### src/rtl/bin2bcd_arb.sv
// ============================================================================
// bin2bcd_arb
// ----------------------------------------------------------------------------
// Round-robin arbiter/sequencer that shares one 32-bit binary-to-BCD converter
// among N requesters. One requester is granted at a time. Its operand is
// latched into conv_bin, the converter is started with a one-cycle conv_en
// strobe, and the 10-digit result is captured on conv_fin. The result is then
// returned with a one-cycle done pulse to the served requester.
//
// Transaction timeline (cycle 0 = idle cycle in which req is sampled):
//   cycle 1       S_START : conv_en high, gnt one-hot
//   cycles 2..    S_WAIT  : waiting for conv_fin (normally in cycle 34)
//   cycle 35      S_DONE  : done[idx] high, bcd_out valid, gnt already zero
//   cycle 36      S_IDLE  : next arbitration
//
// If conv_fin never arrives, a watchdog ends S_WAIT after 63 cycles. In that
// case bcd_out is loaded with all-ones, which can never be a legal BCD value.
//
// Ports:
//   CLK        in   1      clock, rising edge
//   RST        in   1      asynchronous active-low reset
//   req        in   N      per-requester request, held until matching done
//   bin        in   32*N   operand of requester i at [32*i+31:32*i]
//   gnt        out  N      one-hot grant while a transaction is in flight
//   done       out  N      one-cycle completion pulse to served requester
//   bcd_out    out  40     captured digits, digit k at [4k+3:4k]
//   busy       out  1      arbiter not idle
//   conv_en    out  1      converter start strobe
//   conv_bin   out  32     converter operand
//   conv_bcd   in   40     converter digits {bcd9..bcd0}
//   conv_busy  in   1      converter busy
//   conv_fin   in   1      converter finish pulse
// ============================================================================
module bin2bcd_arb #(
    parameter int N  = 4,
    parameter int IW = 3
) (
    input  logic              CLK,
    input  logic              RST,
    input  logic [N-1:0]      req,
    input  logic [32*N-1:0]   bin,
    output logic [N-1:0]      gnt,
    output logic [N-1:0]      done,
    output logic [39:0]       bcd_out,
    output logic              busy,
    output logic              conv_en,
    output logic [31:0]       conv_bin,
    input  logic [39:0]       conv_bcd,
    input  logic              conv_busy,
    input  logic              conv_fin
);

    typedef enum logic [1:0] {
        S_IDLE  = 2'd0,
        S_START = 2'd1,
        S_WAIT  = 2'd2,
        S_DONE  = 2'd3
    } state_t;

    // Power-of-two width covering every index value, used for exact-width
    // indexing of request/one-hot vectors.
    localparam int          NP       = 1 << IW;
    localparam logic [39:0] ERR_MARK = 40'hFF_FFFF_FFFF;
    localparam logic [5:0]  WD_LIMIT = 6'd63;

    // ------------------------------------------------------------------------
    // Helper functions
    // ------------------------------------------------------------------------

    // (v + k) mod N for v, k < N; one conditional subtract is enough.
    function automatic logic [IW-1:0] wrap_inc(input logic [IW-1:0] v,
                                               input logic [IW:0]   k);
        logic [IW:0] sum;
        sum = {1'b0, v} + k;
        if (sum >= (IW+1)'(N)) begin
            sum = sum - (IW+1)'(N);
        end else begin
            sum = sum;
        end
        return sum[IW-1:0];
    endfunction

    // First requester at or after pointer p, scanning upward modulo N.
    function automatic logic [IW-1:0] pick_winner(input logic [N-1:0]  r,
                                                  input logic [IW-1:0] p);
        logic [NP-1:0] r_ext;
        logic [IW-1:0] cand;
        logic [IW-1:0] win;
        logic          found;
        r_ext = NP'(r);
        win   = {IW{1'b0}};
        found = 1'b0;
        for (int k = 0; k < N; k++) begin
            cand = wrap_inc(p, (IW+1)'(k));
            if (!found && r_ext[cand]) begin
                win   = cand;
                found = 1'b1;
            end else begin
                found = found;
            end
        end
        return win;
    endfunction

    // One-hot N-bit vector with bit s set.
    function automatic logic [N-1:0] onehot(input logic [IW-1:0] s);
        logic [NP-1:0] v;
        v = {{(NP-1){1'b0}}, 1'b1} << s;
        return v[N-1:0];
    endfunction

    // 32-bit operand slice of requester s.
    function automatic logic [31:0] sel_operand(input logic [32*N-1:0] b,
                                                input logic [IW-1:0]   s);
        logic [31:0] r;
        r = 32'd0;
        for (int i = 0; i < N; i++) begin
            r = (s == IW'(i)) ? b[32*i +: 32] : r;
        end
        return r;
    endfunction

    // ------------------------------------------------------------------------
    // State and registered outputs
    // ------------------------------------------------------------------------
    state_t          state_q,    state_d;
    logic [N-1:0]    gnt_q,      gnt_d;
    logic [N-1:0]    done_q,     done_d;
    logic [39:0]     bcd_out_q,  bcd_out_d;
    logic            conv_en_q,  conv_en_d;
    logic [31:0]     conv_bin_q, conv_bin_d;
    logic [IW-1:0]   p_q,        p_d;
    logic [IW-1:0]   idx_q,      idx_d;
    logic [5:0]      wd_q,       wd_d;

    logic [IW-1:0]   winner_s;
    logic            req_any_s;

    // Arbitration result for the current request vector and pointer.
    always_comb begin
        req_any_s = |req;
        winner_s  = pick_winner(req, p_q);
    end

    // Next-state and next-output logic for the sequencer.
    always_comb begin
        state_d    = state_q;
        gnt_d      = gnt_q;
        done_d     = {N{1'b0}};
        bcd_out_d  = bcd_out_q;
        conv_en_d  = 1'b0;
        conv_bin_d = conv_bin_q;
        p_d        = p_q;
        idx_d      = idx_q;
        wd_d       = wd_q;

        case (state_q)
            S_IDLE: begin
                // A still-draining converter blocks a new grant.
                if (req_any_s && !conv_busy) begin
                    idx_d      = winner_s;
                    conv_bin_d = sel_operand(bin, winner_s);
                    gnt_d      = onehot(winner_s);
                    // conv_en is registered, so raising it here makes it
                    // high exactly during the S_START cycle.
                    conv_en_d  = 1'b1;
                    state_d    = S_START;
                end else begin
                    state_d    = S_IDLE;
                end
            end

            S_START: begin
                // Watchdog counts S_WAIT cycles including the current one.
                wd_d    = 6'd1;
                state_d = S_WAIT;
            end

            S_WAIT: begin
                // conv_bcd is valid only in the conv_fin cycle.
                if (conv_fin) begin
                    bcd_out_d = conv_bcd;
                    done_d    = onehot(idx_q);
                    gnt_d     = {N{1'b0}};
                    state_d   = S_DONE;
                end else if (wd_q == WD_LIMIT) begin
                    bcd_out_d = ERR_MARK;
                    done_d    = onehot(idx_q);
                    gnt_d     = {N{1'b0}};
                    state_d   = S_DONE;
                end else begin
                    wd_d      = wd_q + 6'd1;
                    state_d   = S_WAIT;
                end
            end

            S_DONE: begin
                // Served requester drops to lowest priority.
                p_d     = wrap_inc(idx_q, {{IW{1'b0}}, 1'b1});
                state_d = S_IDLE;
            end

            default: begin
                state_d = S_IDLE;
            end
        endcase
    end

    // State and output registers with asynchronous active-low reset.
    always_ff @(posedge CLK or negedge RST) begin
        if (!RST) begin
            state_q    <= S_IDLE;
            gnt_q      <= {N{1'b0}};
            done_q     <= {N{1'b0}};
            bcd_out_q  <= 40'd0;
            conv_en_q  <= 1'b0;
            conv_bin_q <= 32'd0;
            p_q        <= {IW{1'b0}};
            idx_q      <= {IW{1'b0}};
            wd_q       <= 6'd0;
        end else begin
            state_q    <= state_d;
            gnt_q      <= gnt_d;
            done_q     <= done_d;
            bcd_out_q  <= bcd_out_d;
            conv_en_q  <= conv_en_d;
            conv_bin_q <= conv_bin_d;
            p_q        <= p_d;
            idx_q      <= idx_d;
            wd_q       <= wd_d;
        end
    end

    assign gnt      = gnt_q;
    assign done     = done_q;
    assign bcd_out  = bcd_out_q;
    assign conv_en  = conv_en_q;
    assign conv_bin = conv_bin_q;
    assign busy     = (state_q != S_IDLE);

endmodule

### config.mk
export PLATFORM = ihp-sg13g2
export DESIGN_NAME = bin2bcd_arb
export DESIGN_NICKNAME = d
export VERILOG_FILES = /design/src/rtl/bin2bcd_arb.sv
export SDC_FILE = /design/constraint.sdc
export NUM_CORES = 1
export LEC_CHECK = 0
export ABC_AREA = 0
export BUFFER_PORTS_ARGS = -buffer_cell sg13g2_buf_2
export CORE_MARGIN = 25
export CORE_UTILIZATION = 49
export DETAILED_ROUTE_END_ITERATION = 10
export PLACE_DENSITY = 0.8
export SLEW_MARGIN = 10
export SYNTH_ARGS = -nofsm -noshare
export SYNTH_HDL_FRONTEND = slang
export SYNTH_SLANG_ARGS = --single-unit
### constraint.sdc
create_clock -name CLK -period 1.36 [get_ports CLK]
set_input_delay 0.204 -clock CLK [delete_from_list [all_inputs] [get_ports CLK]]
set_output_delay 0.204 -clock CLK [all_outputs]
set_load 0.005 [all_outputs]
Word-level counts from Yosys, hierarchy flattened:

Cells that the tools add are included.

* bits in registers: 95
* output and inout port bits: 82
* word-level logic and storage cells: 102

* add/subtract/negate cells: 10
* $lt $le $gt $ge: 9
* eq/ne operators: 11
* shift-type cells: 2
* muxes and demuxes: 42
* reductions and logical operators: 19

Operator list (count)
* $mux W32: 4
* $mux W40: 2
* $mux W3: 9
* $mux W4: 6
* $ge A4 B3 Y1 const B: 4
* $lt A3 B4 Y1 const B: 4
* $sub A3 B3 Y3 const B: 5
* $bmux W1 S3: 4
* $mux W1: 12
* $mux W6: 2
* $pmux W6 S2: 1
* $add A3 B1 Y4 const B: 2
* $add A3 B2 Y4 const B: 2
* $pmux W2 S4: 1
* $pmux W4 S2: 1
* $reduce_bool A2 Y1: 4
* $shl A1 B3 Y4 const A: 2
* $add A6 B1 Y6 const B: 1
* $eq A3 B2 Y1 const B: 2
* $eq A6 B6 Y1 const B: 1
* $ne A2 B2 Y1 const B: 3
* $reduce_and A3 Y1: 2
* $eq A2 B2 Y1 const B: 2
* $logic_and A1 B1 Y1: 4
* other kinds (9): 13

Depth between registers and ports, before layout:

Gate-level depths: netlist of run 1.

* depth in word-level cells: 19
* depth in mapped cells: 9

Least setup slack after synthesis of run 1:

Ideal clock, no wire load.

* path type: register to register
* from: register wd_q[0]
* to: register wd_q[4]
* data arrival time: 933 ps
* required time: 1232 ps
* slack: 299 ps
* stages on the path, launching flop included: 9
* cell sequence: dfrbpq_1 > buf_8 > and4_1 > nand4_1 > and2_2 > buf_16 > buf_16 > nand3_1 > nand3_1

* word-level cells in the longest chain between the ends: 4
* elaborated cells on any way between the ends: 7

RTL lines
* start, declared: line 134 `logic [5:0] wd_q, wd_d;`
* start signal, assigned: line 230 `wd_q <= wd_d;`
* $add A6 B1 Y6: line 192 `wd_d = wd_q + 6'd1;`
* $mux W6: line 186 `end else if (wd_q == WD_LIMIT) begin`
* $mux W6: line 181 `if (conv_fin) begin`
* $pmux W6 S2: line 157 `case (state_q)`

Several ways; a longest one is shown, not always the timed one. The select of a mux whose other input is x is not followed.
A chain may end at the register's enable or synchronous reset.

Final worst setup path of run 1:

* from: register p_q[0]
* to: register conv_bin_q[16] (netlist: conv_bin[16])

* word-level cells in the longest chain between the ends: 19
* elaborated cells on any way between the ends: 44

RTL lines
* start, declared: line 132 `logic [IW-1:0] p_q, p_d;`
* start signal, assigned: line 218 `p_q <= {IW{1'b0}};`
* start signal, assigned: line 228 `p_q <= p_d;`
* parallel branches: the longest is 13 deep, another holds $add A3 B1 Y4
* $mux W3 (*): line 95 `if (!found && r_ext[cand]) begin`
* $logic_not A3 Y1: line 118 `r = (s == IW'(i)) ? b[32*i +: 32] : r;`
* $mux W32 (3 in series): line 118
* $mux W32 (*): line 118
* end signal, assigned: line 227 `conv_bin_q <= conv_bin_d;`
* end, declared: line 131 `logic [31:0] conv_bin_q, conv_bin_d;`

Every way passes the cells marked *. The select of a mux whose other input is x is not followed.

==> summary.txt, run 1 <==
Outcome
  – Status: complete, but fails checks
  – Violated checks: fanout limit

Timing
  – Final Max Slew Viols: 0
  – Hold Violations, Final: 0
  – Slew headroom: 90.4%
  – Period minus WS final: 1.28 ns
  – Worst-Margin Slew: 0.240 ns
  – Maximum clock rate: 0.780 GHz
  – Worst Skew: 0.00304 ns
  – # setup viols final: 0
  – Fin crit share: 94.3%
  – Max-fanout violation count: 1

Yosys
  – Main combinational cell family by area after synthesis: compound AO/OA/AOI/OAI gates
  – Mapped Cells: 600
  – Post-synthesis sequential area ratio: 49.1%
  – Mean post-synth cell area: 15.5 um^2
  – Simple logic cell fraction of the synthesized area: 13.5%
  – Ys Warns: 1
  – Synth Register Bits: 93
  – Post-synthesis cell type count: 30
  – Post-synthesis compound-gate area fraction: 22.5%
  – Mux cell area share after synthesis: 0%
  – Syn Std Cell Area: 9270 um^2
  – Xor and xnor fraction of the mapped netlist area: 0.313%
  – Synthesized Nets: 776

Detailed routing
  – Routed wl Metal3: 12700 um
  – Metal2 wire length: 14000 um
  – Wirelength per Cell: 30.3 um
  – Vias per cell: 6.01
  – Iteration-0 DRC Markers: 410
  – Drt total wl: 27700 um
  – Total number of vias: 5498
  – Remaining routing DRC violations: 0
  – Antenna viol nets, final: 0
  – Pre-antenna DRT Iters: 5
  – Metal4 Routed Length: 982 um

Worst setup path
  – Critical Path Fanout Max: 8
  – Reg2Reg Launch Point: p_q[0]$_DFFE_PN0P_
  – CP Launch Type: flop
  – Kind of critical path: reg2reg
  – RR Endpoint: conv_bin[16]$_DFFE_PN0P_
  – CP peak stage delay: 0.19 ns
  – CP max stage cell: dfrbpq_1
  – Most frequent CP cell: buf_2
  – Worst EP required: 1.57 ns
  – Flop-to-flop setup slack: 0.08 ns
  – R2R cell count: 9
  – Critical Path Sink Type: flop
  – Worst-path cell chain: nand2b_1 -> nand4_1 -> buf_2 -> buf_8 -> buf_1 -> buf_2 -> and3_1 -> o21ai_1 -> a22oi_1
  – Crit path DAT: 1.49 ns

Pwr
  – Power per cell area: 925 nW/um^2
  – P_leak: 490 nW
  – Worst VDD drop: 0.0102 V
  – Total power: 11.2 mW

GRT
  – Grt ovf: 0
  – Vias in the first global route: 5469
  – Antenna violations before repair: 0
  – Gr usage total: 10.2%
  – Largest net degree at the start of global routing: 17
  – Global-route wire length before repair: 40800 um

Clock tree
  – Clk slew on worst S/H paths: 0.04 ns
  – Num CTS Buffers: 17
  – Root Driver: buf_4
  – Post-CTS Hold Fix Bufs: 0
  – Clock Latency Late Sink: 0.34 ns
  – Clock Sinks: 93
  – Deepest clock path buffer count: 2
  – H-tree depth: 4
  – CTS tree: built

Worst hold path
  – Hold Path Class: in2reg
  – Hold Path Origin: conv_bcd[21]
  – Worst Hold Depth: 3
  – Hold endpoint: bcd_out[21]$_DFFE_PN0P_

Floorplan
  – Initial Util: 49.8%
  – Tap Cells: 0
  – Site Rows: 36
  – Ports: 258
  – CORE AREA: 18600 um^2
  – DIE AREA: 35200 um^2
  – Die Width: 188 um
  – DIE HEIGHT: 188 um

Cells and area
  – NumNets Final: 1090
  – Diode count: 0
  – Share of layout cells above drive strength 1: 33.7%
  – Finished Core Util: 65.3%
  – # fillers: 928
  – Area growth syn-to-layout: 31.0%

Job
  – Max-Cap Viols: 0

Placed design
  – GPL Wtd Cong: 0.606
  – Detailed Place HPWL: 23200 um
  – Number of I/O port buffers: 257
-- cell families (layout without fill, tap and decap cells) --
family | after synthesis | count (layout)
AO/OA/AOI/OAI | 201 | 201
AND/OR/NAND/NOR | 133 | 133
XOR/XNOR | 2 | 2
flip-flops | 93 | 93
buffers and inverters | 171 | 486
-- report_power, final --
group / total (mW) / internal (mW) / switching, mW
sequential: 5.81 / 5.35 / 0.462
clock: 1.57 / 0.895 / 0.674
combinational: 3.86 / 1.73 / 2.12
total: 11.2 / 7.97 / 3.26
-- per-layer routing --
layer | vias to the layer above | part of all wire [%] | track usage [%]
Metal1 | 2739 | - | -
Metal2 | 2571 | 50 | 25.2
Metal3 | 188 | 46 | 16.4
Metal4 | 0 | 3.5 | 0.348
Metal5 | - | 0 | 0
-- registers in the layout, indices dropped and copies added (netlist names) --
name,flops
bcd_out,40
conv_bin,32
conv_en,1
done,4
gnt,4
idx_q,2
p_q,2
state_q,2
wd_q,6
-- synthesized netlist by cell type --
library cell / instances / area, um^2
inv_2: 1 / 7.26
buf_1: 11 / 79.8
nand4_1: 6 / 65.3
a21o_1: 3 / 38.1
buf_8: 8 / 189
nor2_2: 1 / 10.9
xor2_1: 2 / 29.0
nand2_1: 15 / 109
buf_16: 2 / 90.7
a21oi_2: 1 / 14.5
and4_1: 1 / 14.5
a22oi_1: 35 / 380
and2_1: 2 / 18.1
a21oi_1: 79 / 717
nand2b_1: 7 / 63.5
o21ai_1: 49 / 445
nand3_1: 6 / 54.4
or2_1: 3 / 27.2
a221oi_1: 34 / 494
and3_1: 33 / 419
and2_2: 1 / 10.9
nor3_2: 1 / 16.3
inv_1: 119 / 648
buf_2: 19 / 172
nor2b_1: 3 / 27.2
or3_1: 2 / 25.4
nor3_1: 8 / 72.6
buf_4: 11 / 160
dfrbpq_1: 93 / 4560
nor2_1: 44 / 319
-- area by class of cell --
class | count | area, um^2 | area share [%]
Sequential cell | 93 | 4560 | 37.5
Inverter | 120 | 655 | 5.39
Clock inverter | 3 | 16.3 | 0.134
Clock buffer | 17 | 392 | 3.23
Timing Repair Buffer | 346 | 3160 | 26.0
Multi-Input combinational cell | 336 | 3370 | 27.8
-- worst max-delay path, delay by kind of cell (launching register included) --
| kind | cells | cell delay, ns |
|---|---|---|
| AO/OA/AOI/OAI | 2 | 0.15 |
| AND/OR/NAND/NOR | 3 | 0.36 |
| flip-flops | 1 | 0.19 |
| buffers and inverters | 4 | 0.45 |
-- cell usage in the layout, fill, tap and decap left out --
| master | netlist | final |
|---|---|---|
| a221oi_1 | 34 | 34 |
| dfrbpq_2 | 0 | 1 |
| and2_1 | 2 | 2 |
| nand2b_1 | 7 | 7 |
| nor3_1 | 8 | 8 |
| a21oi_2 | 1 | 1 |
| a22oi_1 | 35 | 35 |
| buf_2 | 19 | 272 |
| a21o_1 | 3 | 2 |
| nor2_1 | 44 | 44 |
| inv_2 | 1 | 1 |
| or3_1 | 2 | 2 |
| buf_8 | 8 | 23 |
| nand3_1 | 6 | 6 |
| a21o_2 | 0 | 1 |
| inv_1 | 119 | 122 |
| nor2_2 | 1 | 1 |
| o21ai_1 | 49 | 49 |
| nand4_1 | 6 | 6 |
| nand2_1 | 15 | 15 |
| xor2_1 | 2 | 2 |
| nor3_2 | 1 | 1 |
| dfrbpq_1 | 93 | 92 |
| buf_1 | 11 | 62 |
| and4_1 | 1 | 1 |
| buf_4 | 11 | 6 |
| and3_1 | 33 | 33 |
| nor2b_1 | 3 | 3 |
| a21oi_1 | 79 | 79 |
| and2_2 | 1 | 1 |
| or2_1 | 3 | 3 |
-- worst max path at each step --
stage / start / endpoint / slack [ns] / depth (start not counted)
3_5_place_dp: req[0] / conv_bin[16]$_DFFE_PN0P_ / -0.05 / 9
4_1_cts: p_q[0]$_DFFE_PN0P_ / conv_bin[16]$_DFFE_PN0P_ / 0.02 / 8
2_1_floorplan: wd_q[0]$_DFFE_PN0P_ / wd_q[4]$_DFFE_PN0P_ / 0.30 / 8
3_3_place_gp: req[0] / conv_bin[14]$_DFFE_PN0P_ / 0.06 / 9
5_1_grt: p_q[0]$_DFFE_PN0P_ / conv_bin[16]$_DFFE_PN0P_ / -0.005 / 9
6_report: p_q[0]$_DFFE_PN0P_ / conv_bin[16]$_DFFE_PN0P_ / 0.08 / 9
-- what timing repair did --
| action | 4_1_cts | 5_1_grt |
|---|---|---|
| hold endpoints to repair | 0 | 0 |
| gates resized for setup | 0 | 7 |
| setup buffers | 0 | 3 |
| endpoints found under the setup margin | 0 | 19 |
-- stage by stage --
stage / setup WS (ns) / instances / hold slack (ns) / area [um^2] / setup TNS, ns
finish: 0.0772 / 915 / 0.0410 / 12100 / 0
global route: -0.00505 / 915 / 0.0126 / 12100 / -0.00505
global placement: 0.0617 / 891 / 0.274 / 11700 / 0
detailed placement: -0.0548 / 892 / 0.277 / 11700 / -0.157
CTS: 0.0194 / 912 / 0.0256 / 12100 / 0
floorplan: 0.299 / 600 / 0.273 / 9270 / 0
Power figures use the tool's default switching activity.
==> inputs of run 2 (changes only) <==
HOLD_SLACK_MARGIN = 0.05   (was default)
SKIP_LAST_GASP = 1   (was default)
==> summary.txt, run 2 (synthesis gave the netlist of run 1 again) <==
Floorplan
  – Initial Util: 49.8% (unchanged)
  – DIE HEIGHT: 188 um (unchanged)
  – CORE AREA: 18600 um^2 (unchanged)
  – Tap Cells: 0 (unchanged)
  – Die Width: 188 um (unchanged)
  – Site Rows: 36 (unchanged)
  – Ports: 258 (unchanged)
  – DIE AREA: 35200 um^2 (unchanged)

Detailed routing
  – Vias per cell: 6.03 (was 6.01)
  – Remaining routing DRC violations: 0 (unchanged)
  – Antenna viol nets, final: 0 (unchanged)
  – Pre-antenna DRT Iters: 4 (was 5)
  – Metal2 wire length: 15300 um (was 14000 um)
  – Drt total wl: 29800 um (was 27700 um)
  – Iteration-0 DRC Markers: 448 (was 410)
  – Routed wl Metal3: 13000 um (was 12700 um)
  – Metal4 Routed Length: 1390 um (was 982 um)
  – Wirelength per Cell: 31.3 um (was 30.3 um)
  – Total number of vias: 5733 (was 5498)

Worst setup path
  – Kind of critical path: reg2reg (unchanged)
  – Most frequent CP cell: buf_2 (unchanged)
  – Crit path DAT: 1.49 ns (about the same)
  – CP Launch Type: flop (unchanged)
  – Worst EP required: 1.57 ns (about the same)
  – Flop-to-flop setup slack: 0.08 ns (about the same)
  – CP max stage cell: dfrbpq_1 (unchanged)
  – Crit-path leading delay family: buffers and inverters (unchanged)
  – CP peak stage delay: 0.19 ns (about the same)
  – Reg2Reg Launch Point: p_q[0]$_DFFE_PN0P_ (unchanged)
  – R2R cell count: 9 (unchanged)
  – CP Buf/Inv Count: 4 (unchanged)
  – Critical Path Sink Type: flop (unchanged)
  – Worst-path cell chain: nand2b_1 -> nand4_1 -> buf_2 -> buf_8 -> buf_1 -> buf_2 -> and3_1 -> o21ai_1 -> a22oi_1 (unchanged)
  – Critical Path Fanout Max: 8 (unchanged)
  – RR Endpoint: conv_bin[16]$_DFFE_PN0P_ (unchanged)

Clock tree
  – Clk slew on worst S/H paths: 0.04 ns (about the same)
  – Root Driver: buf_4 (unchanged)
  – Num CTS Buffers: 17 (unchanged)
  – Deepest clock path buffer count: 2 (unchanged)
  – Clock Latency Late Sink: 0.34 ns (about the same)
  – CTS tree: built (unchanged)
  – H-tree depth: 4 (unchanged)
  – Clock Sinks: 93 (unchanged)

GRT
  – Largest net degree at the start of global routing: 17 (unchanged)
  – Vias in the first global route: 5713 (was 5469)
  – Gr usage total: 11.0% (was 10.2%)
  – Global-route wire length before repair: 43500 um (was 40800 um)
  – Antenna violations before repair: 0 (unchanged)
  – Grt ovf: 0 (unchanged)

Timing
  – Worst hold slack: 0.0639 ns (was 0.0410 ns)
  – Hold Violations, Final: 0 (unchanged)
  – Fin crit share: 94.4% (was 94.3%)
  – Max-fanout violation count: 1 (unchanged)
  – Period minus WS final: 1.28 ns (about the same)
  – Final Max Slew Viols: 0 (unchanged)
  – Maximum clock rate: 0.779 GHz (was 0.780 GHz)
  – # setup viols final: 0 (unchanged)
  – Worst-Margin Slew: 0.246 ns (was 0.240 ns)
  – Slew headroom: 90.2% (was 90.4%)
  – Worst Skew: 0.00295 ns (was 0.00304 ns)

Pwr
  – Power per cell area: 897 nW/um^2 (was 925 nW/um^2)
  – Worst VDD drop: 0.00855 V (was 0.0102 V)
  – P_leak: 474 nW (was 490 nW)
  – Total power: 11.4 mW (was 11.2 mW)

Cells and area
  – Max FFs per register: 40 (unchanged)
  – Area growth syn-to-layout: 37.0% (was 31.0%)
  – Share of layout cells above drive strength 1: 32.5% (was 33.7%)
  – Diode count: 0 (unchanged)
  – Most common cell after layout, fill and taps aside: buf_2 (unchanged)
  – Finished Core Util: 68.3% (was 65.3%)
  – NumNets Final: 1125 (was 1090)
  – Commonest cells after routing, fill and taps aside: buf_2 (274), inv_1 (122), dfrbpq_1 (92) (was buf_2 (272), inv_1 (122), dfrbpq_1 (92))

Outcome
  – Status: complete, but fails checks (unchanged)
  – Violated checks: fanout limit (unchanged)

Worst hold path
  – Hold endpoint: bcd_out[28]$_DFFE_PN0P_ (was bcd_out[21]$_DFFE_PN0P_)
  – Hold Path Class: in2reg (unchanged)
  – Worst Hold Depth: 3 (unchanged)
  – Hold Path Origin: conv_bcd[28] (was conv_bcd[21])

Placed design
  – GPL Wtd Cong: 0.606 (unchanged)
  – Number of I/O port buffers: 257 (unchanged)
  – Detailed Place HPWL: 23200 um (unchanged)

Job
  – Max-Cap Viols: 0 (unchanged)
[run 2: changes by cell type in the layout (fill, tap and decap cells not counted)]
cell / previous run / this run
buf_2: 272 / 274
dlygate4sd3_1: 0 / 34
buf_4: 6 / 5
[run 2: what timing repair did]
action,in CTS,in global routing
hold buffers,33,1
endpoints found under the hold margin,33,1
endpoints found under the setup margin,0,19
setup buffers,0,4
gates resized for setup,0,7
[run 2: area by class of cell]
type,count,area (um^2)
clock buffer,17,392
clock inverter,3,16.3
fill,861,5910
inverter,120,655
multi-input combinational,336,3370
sequential,93,4560
timing repair buffer,381,3710
[run 2: how the worst max path moves through the flow]
stage | endpoint | from | cells past startpoint | slack [ns]
after global placement | conv_bin[14]$_DFFE_PN0P_ | req[0] | 9 | 0.06
after floorplan | wd_q[4]$_DFFE_PN0P_ | wd_q[0]$_DFFE_PN0P_ | 8 | 0.30
after detailed placement | conv_bin[16]$_DFFE_PN0P_ | req[0] | 9 | -0.05
after global routing | conv_bin[16]$_DFFE_PN0P_ | p_q[0]$_DFFE_PN0P_ | 9 | -0.006
after CTS | conv_bin[16]$_DFFE_PN0P_ | p_q[0]$_DFFE_PN0P_ | 8 | 0.02
final | conv_bin[16]$_DFFE_PN0P_ | p_q[0]$_DFFE_PN0P_ | 9 | 0.08
[run 2: metal layers]
layer	vias to the layer above	GRT usage (%)	share of wire, %
Metal1	2811	-	-
Metal2	2675	27.8	52
Metal3	242	16.8	44
Metal4	5	0.497	4.7
Metal5	-	0	0.10
[run 2: report_power, final]
group / internal [mW] / switching [mW]
Combinational: 1.79 / 2.20
Sequential: 5.35 / 0.478
Clock: 0.895 / 0.694
Total: 8.03 / 3.37
[run 2: worst register-to-register path: stages, from the launching register on]
cell and delay [ns]:
dfrbpq_1 0.19, nand2b_1 0.15, nand4_1 0.08, buf_2 0.10, buf_8 0.08, buf_1 0.13, buf_2 0.14, and3_1 0.13
o21ai_1 0.07, a22oi_1 0.08
[run 2: through the flow]
step / instance area, um^2 / TNS [ns] / cells / setup WS, ns
2_1_floorplan: 9270 / 0 / 600 / 0.299
3_3_place_gp: 11700 / 0 / 891 / 0.0617
3_5_place_dp: 11700 / -0.157 / 892 / -0.0548
4_1_cts: 12600 / 0 / 945 / 0.0194
5_1_grt: 12700 / -0.00554 / 950 / -0.00554
6_report: 12700 / 0 / 950 / 0.0765
==> inputs of run 3 (changes only) <==
CORE_ASPECT_RATIO = 1.5   (was default)
PLACE_DENSITY = 0.82   (was 0.8)
SETUP_SLACK_MARGIN = 0.3   (was default)
==> summary.txt, run 3 (synthesis gave the netlist of run 1 again) <==
Placed design
  – Detailed Place HPWL: 22200 um (was 23200 um)
  – Number of I/O port buffers: 257 (unchanged)
  – GPL Wtd Cong: 0.626 (was 0.606)
  – Placed cell areas: 11800 um^2 (was 11700 um^2)
  – Placed Cells: 900 (was 892)
  – Post-Place Setup Slack: 0.0711 ns (was -0.0548 ns)

Worst setup path
  – Crit path DAT: 1.33 ns (was 1.49 ns)
  – Critical Path Sink Type: flop (unchanged)
  – Critical Path Fanout Max: 7 (was 8)
  – Kind of critical path: reg2reg (unchanged)
  – Worst EP required: 1.53 ns (was 1.57 ns)
  – CP Launch Type: flop (unchanged)

GRT
  – Antenna violations before repair: 0 (unchanged)
  – Grt ovf: 0 (unchanged)
  – Gr usage total: 10.1% (was 11.0%)
  – Vias in the first global route: 5431 (was 5713)
  – Global-route wire length before repair: 39700 um (was 43500 um)
  – Largest net degree at the start of global routing: 17 (unchanged)

Pwr
  – Switching pwr: 3.65 mW (was 3.37 mW)
  – Pint: 9.71 mW (was 8.03 mW)
  – Combinational share of power: 37.3% (was 34.9%)
  – Worst VDD drop: 0.0146 V (was 0.00855 V)
  – P_leak: 430 nW (was 474 nW)
  – Switch share: 27.3% (was 29.6%)
  – Power per cell area: 969 nW/um^2 (was 897 nW/um^2)
  – Clk pwr share: 19.1% (was 13.9%)
  – Sequential Power Share: 43.6% (was 51.1%)
  – Total power: 13.4 mW (was 11.4 mW)

Floorplan
  – Initial Util: 49.9% (was 49.8%)
  – DIE AREA: 35500 um^2 (was 35200 um^2)
  – CORE AREA: 18600 um^2 (about the same)
  – Site Rows: 44 (was 36)
  – Tap Cells: 0 (unchanged)
  – DIE HEIGHT: 218 um (was 188 um)
  – Die Width: 162 um (was 188 um)
  – Ports: 258 (unchanged)

Cells and area
  – # fillers: 789 (was 861)
  – Most common cell after layout, fill and taps aside: buf_2 (unchanged)
  – Final std cells w/o fill: 973 (was 950)
  – Finished Core Util: 74.2% (was 68.3%)
  – Commonest cells after routing, fill and taps aside: buf_2 (288), inv_1 (121), dfrbpq_1 (86) (was buf_2 (274), inv_1 (122), dfrbpq_1 (92))
  – Reg area: 4570 um^2 (was 4560 um^2)
  – Area of the multi-input gates: 3550 um^2 (was 3370 um^2)
  – Post-Layout Inst Area: 13800 um^2 (was 12700 um^2)
  – Max FFs per register: 40 (unchanged)
  – NumNets Final: 1148 (was 1125)
  – Share of layout cells above drive strength 1: 40.7% (was 32.5%)
  – Area growth syn-to-layout: 48.7% (was 37.0%)
  – Diode count: 0 (unchanged)

Worst hold path
  – Hold Path Class: in2reg (unchanged)

Detailed routing
  – Vias per cell: 5.88 (was 6.03)
  – Drt total wl: 28600 um (was 29800 um)
  – Wirelength per Cell: 29.4 um (was 31.3 um)
  – Total number of vias: 5726 (was 5733)
  – Remaining routing DRC violations: 0 (unchanged)
  – Pre-antenna DRT Iters: 5 (was 4)
  – Iteration-0 DRC Markers: 412 (was 448)
  – Antenna viol nets, final: 0 (unchanged)

Outcome
  – Status: complete, but fails checks (unchanged)
  – Violated checks: fanout limit (unchanged)

Timing
  – Max-fanout violation count: 1 (unchanged)
  – Setup TNS: 0 ns (unchanged)
  – Slew headroom: 90.7% (was 90.2%)
  – Maximum clock rate: 0.858 GHz (was 0.779 GHz)
  – Worst Skew: 0.00559 ns (was 0.00295 ns)
  – Hold Violations, Final: 0 (unchanged)
  – Final Max Slew Viols: 0 (unchanged)
  – # setup viols final: 0 (unchanged)
  – RSZ-0062 raised after global routing: yes
  – Fin crit share: 85.7% (was 94.4%)
  – Final WS setup: 0.194 ns (was 0.0765 ns)
  – Worst-Margin Slew: 0.233 ns (was 0.246 ns)
  – Worst hold slack: 0.0875 ns (was 0.0639 ns)
  – Period minus WS final: 1.17 ns (was 1.28 ns)

Clock tree
  – Clock Latency Late Sink: 0.29 ns (was 0.34 ns)
  – CTS tree: built (unchanged)
  – Clock Sinks: 93 (unchanged)
  – H-tree depth: 4 (unchanged)
  – Num CTS Buffers: 17 (unchanged)
  – Clk slew on worst S/H paths: 0.03 ns (was 0.04 ns)
  – Root Driver: buf_8 (was buf_4)
  – Post-CTS Hold Fix Bufs: 0 (was 33)
  – Deepest clock path buffer count: 2 (unchanged)

Job
  – Max-Cap Viols: 0 (unchanged)
run 3: cell types whose count changed in the layout (fill, tap and decap cells not counted), sizes merged:
cell         change
dlygate4sd3     -34
buf             +57
run 3: critical path: stages (launching register included):
cell and delay (ns):
dfrbpq_2 0.20, nand2b_2 0.11, nand4_1 0.17, buf_8 0.14, buf_8 0.08, buf_16 0.07, and3_1 0.07, o21ai_1 0.12
a22oi_1 0.07
run 3: power by group through the flow:
stage / registers (mW) / logic, mW / clock network, mW
6_report: 5.82 / 4.98 / 2.56
5_1_grt: 5.91 / 5.42 / 2.69
4_1_cts: 5.81 / 4.23 / 2.59
3_5_place_dp: 5.83 / 3.81 / 0
3_3_place_gp: 5.80 / 3.72 / 0
2_1_floorplan: 5.75 / 2.21 / 0
run 3: final timing paths:
path | start | to | slack (ns) | cells past startpoint
setup / recovery | p_q[0]$_DFFE_PN0P_ | conv_bin[8]$_DFFE_PN0P_ | 0.19 | 8
hold / removal | conv_bcd[21] | bcd_out[21]$_DFFE_PN0P_ | 0.09 | 3
setup reg to reg | p_q[0]$_DFFE_PN0P_ | conv_bin[8]$_DFFE_PN0P_ | 0.19 | 8
hold reg to reg | bcd_out[39]$_DFFE_PN0P_ | bcd_out[39]$_DFFE_PN0P_ | 0.29 | 2
max in group asynchronous | RST | conv_bin[9]$_DFFE_PN0P_ | 0.75 | 3
min in group asynchronous | RST | conv_bin[12]$_DFFE_PN0P_ | 0.13 | 1
run 3: per-layer routing:
layer / up-vias / global-route usage (%) / wire (um)
Metal5: - / 0 / 7
Metal4: 4 / 0.266 / 1240
Metal3: 226 / 16.3 / 12800
Metal2: 2638 / 24.8 / 14500
Metal1: 2858 / - / -
run 3: timing repair:
action / 4_1_cts / 5_1_grt
pin swaps: 26 / 50
setup buffers: 27 / 26
setup endpoints to repair: 86 / 81
gates resized for setup: 54 / 81
run 3: area by class of cell:
cell class | instances | share of cell area [%]
Clock buffer | 17 | 5.43
Clock inverter | 3 | 0.118
Timing Repair Buffer | 404 | 30.7
Sequential cell | 93 | 33.1
Inverter | 120 | 4.87
Multi-Input combinational cell | 336 | 25.7
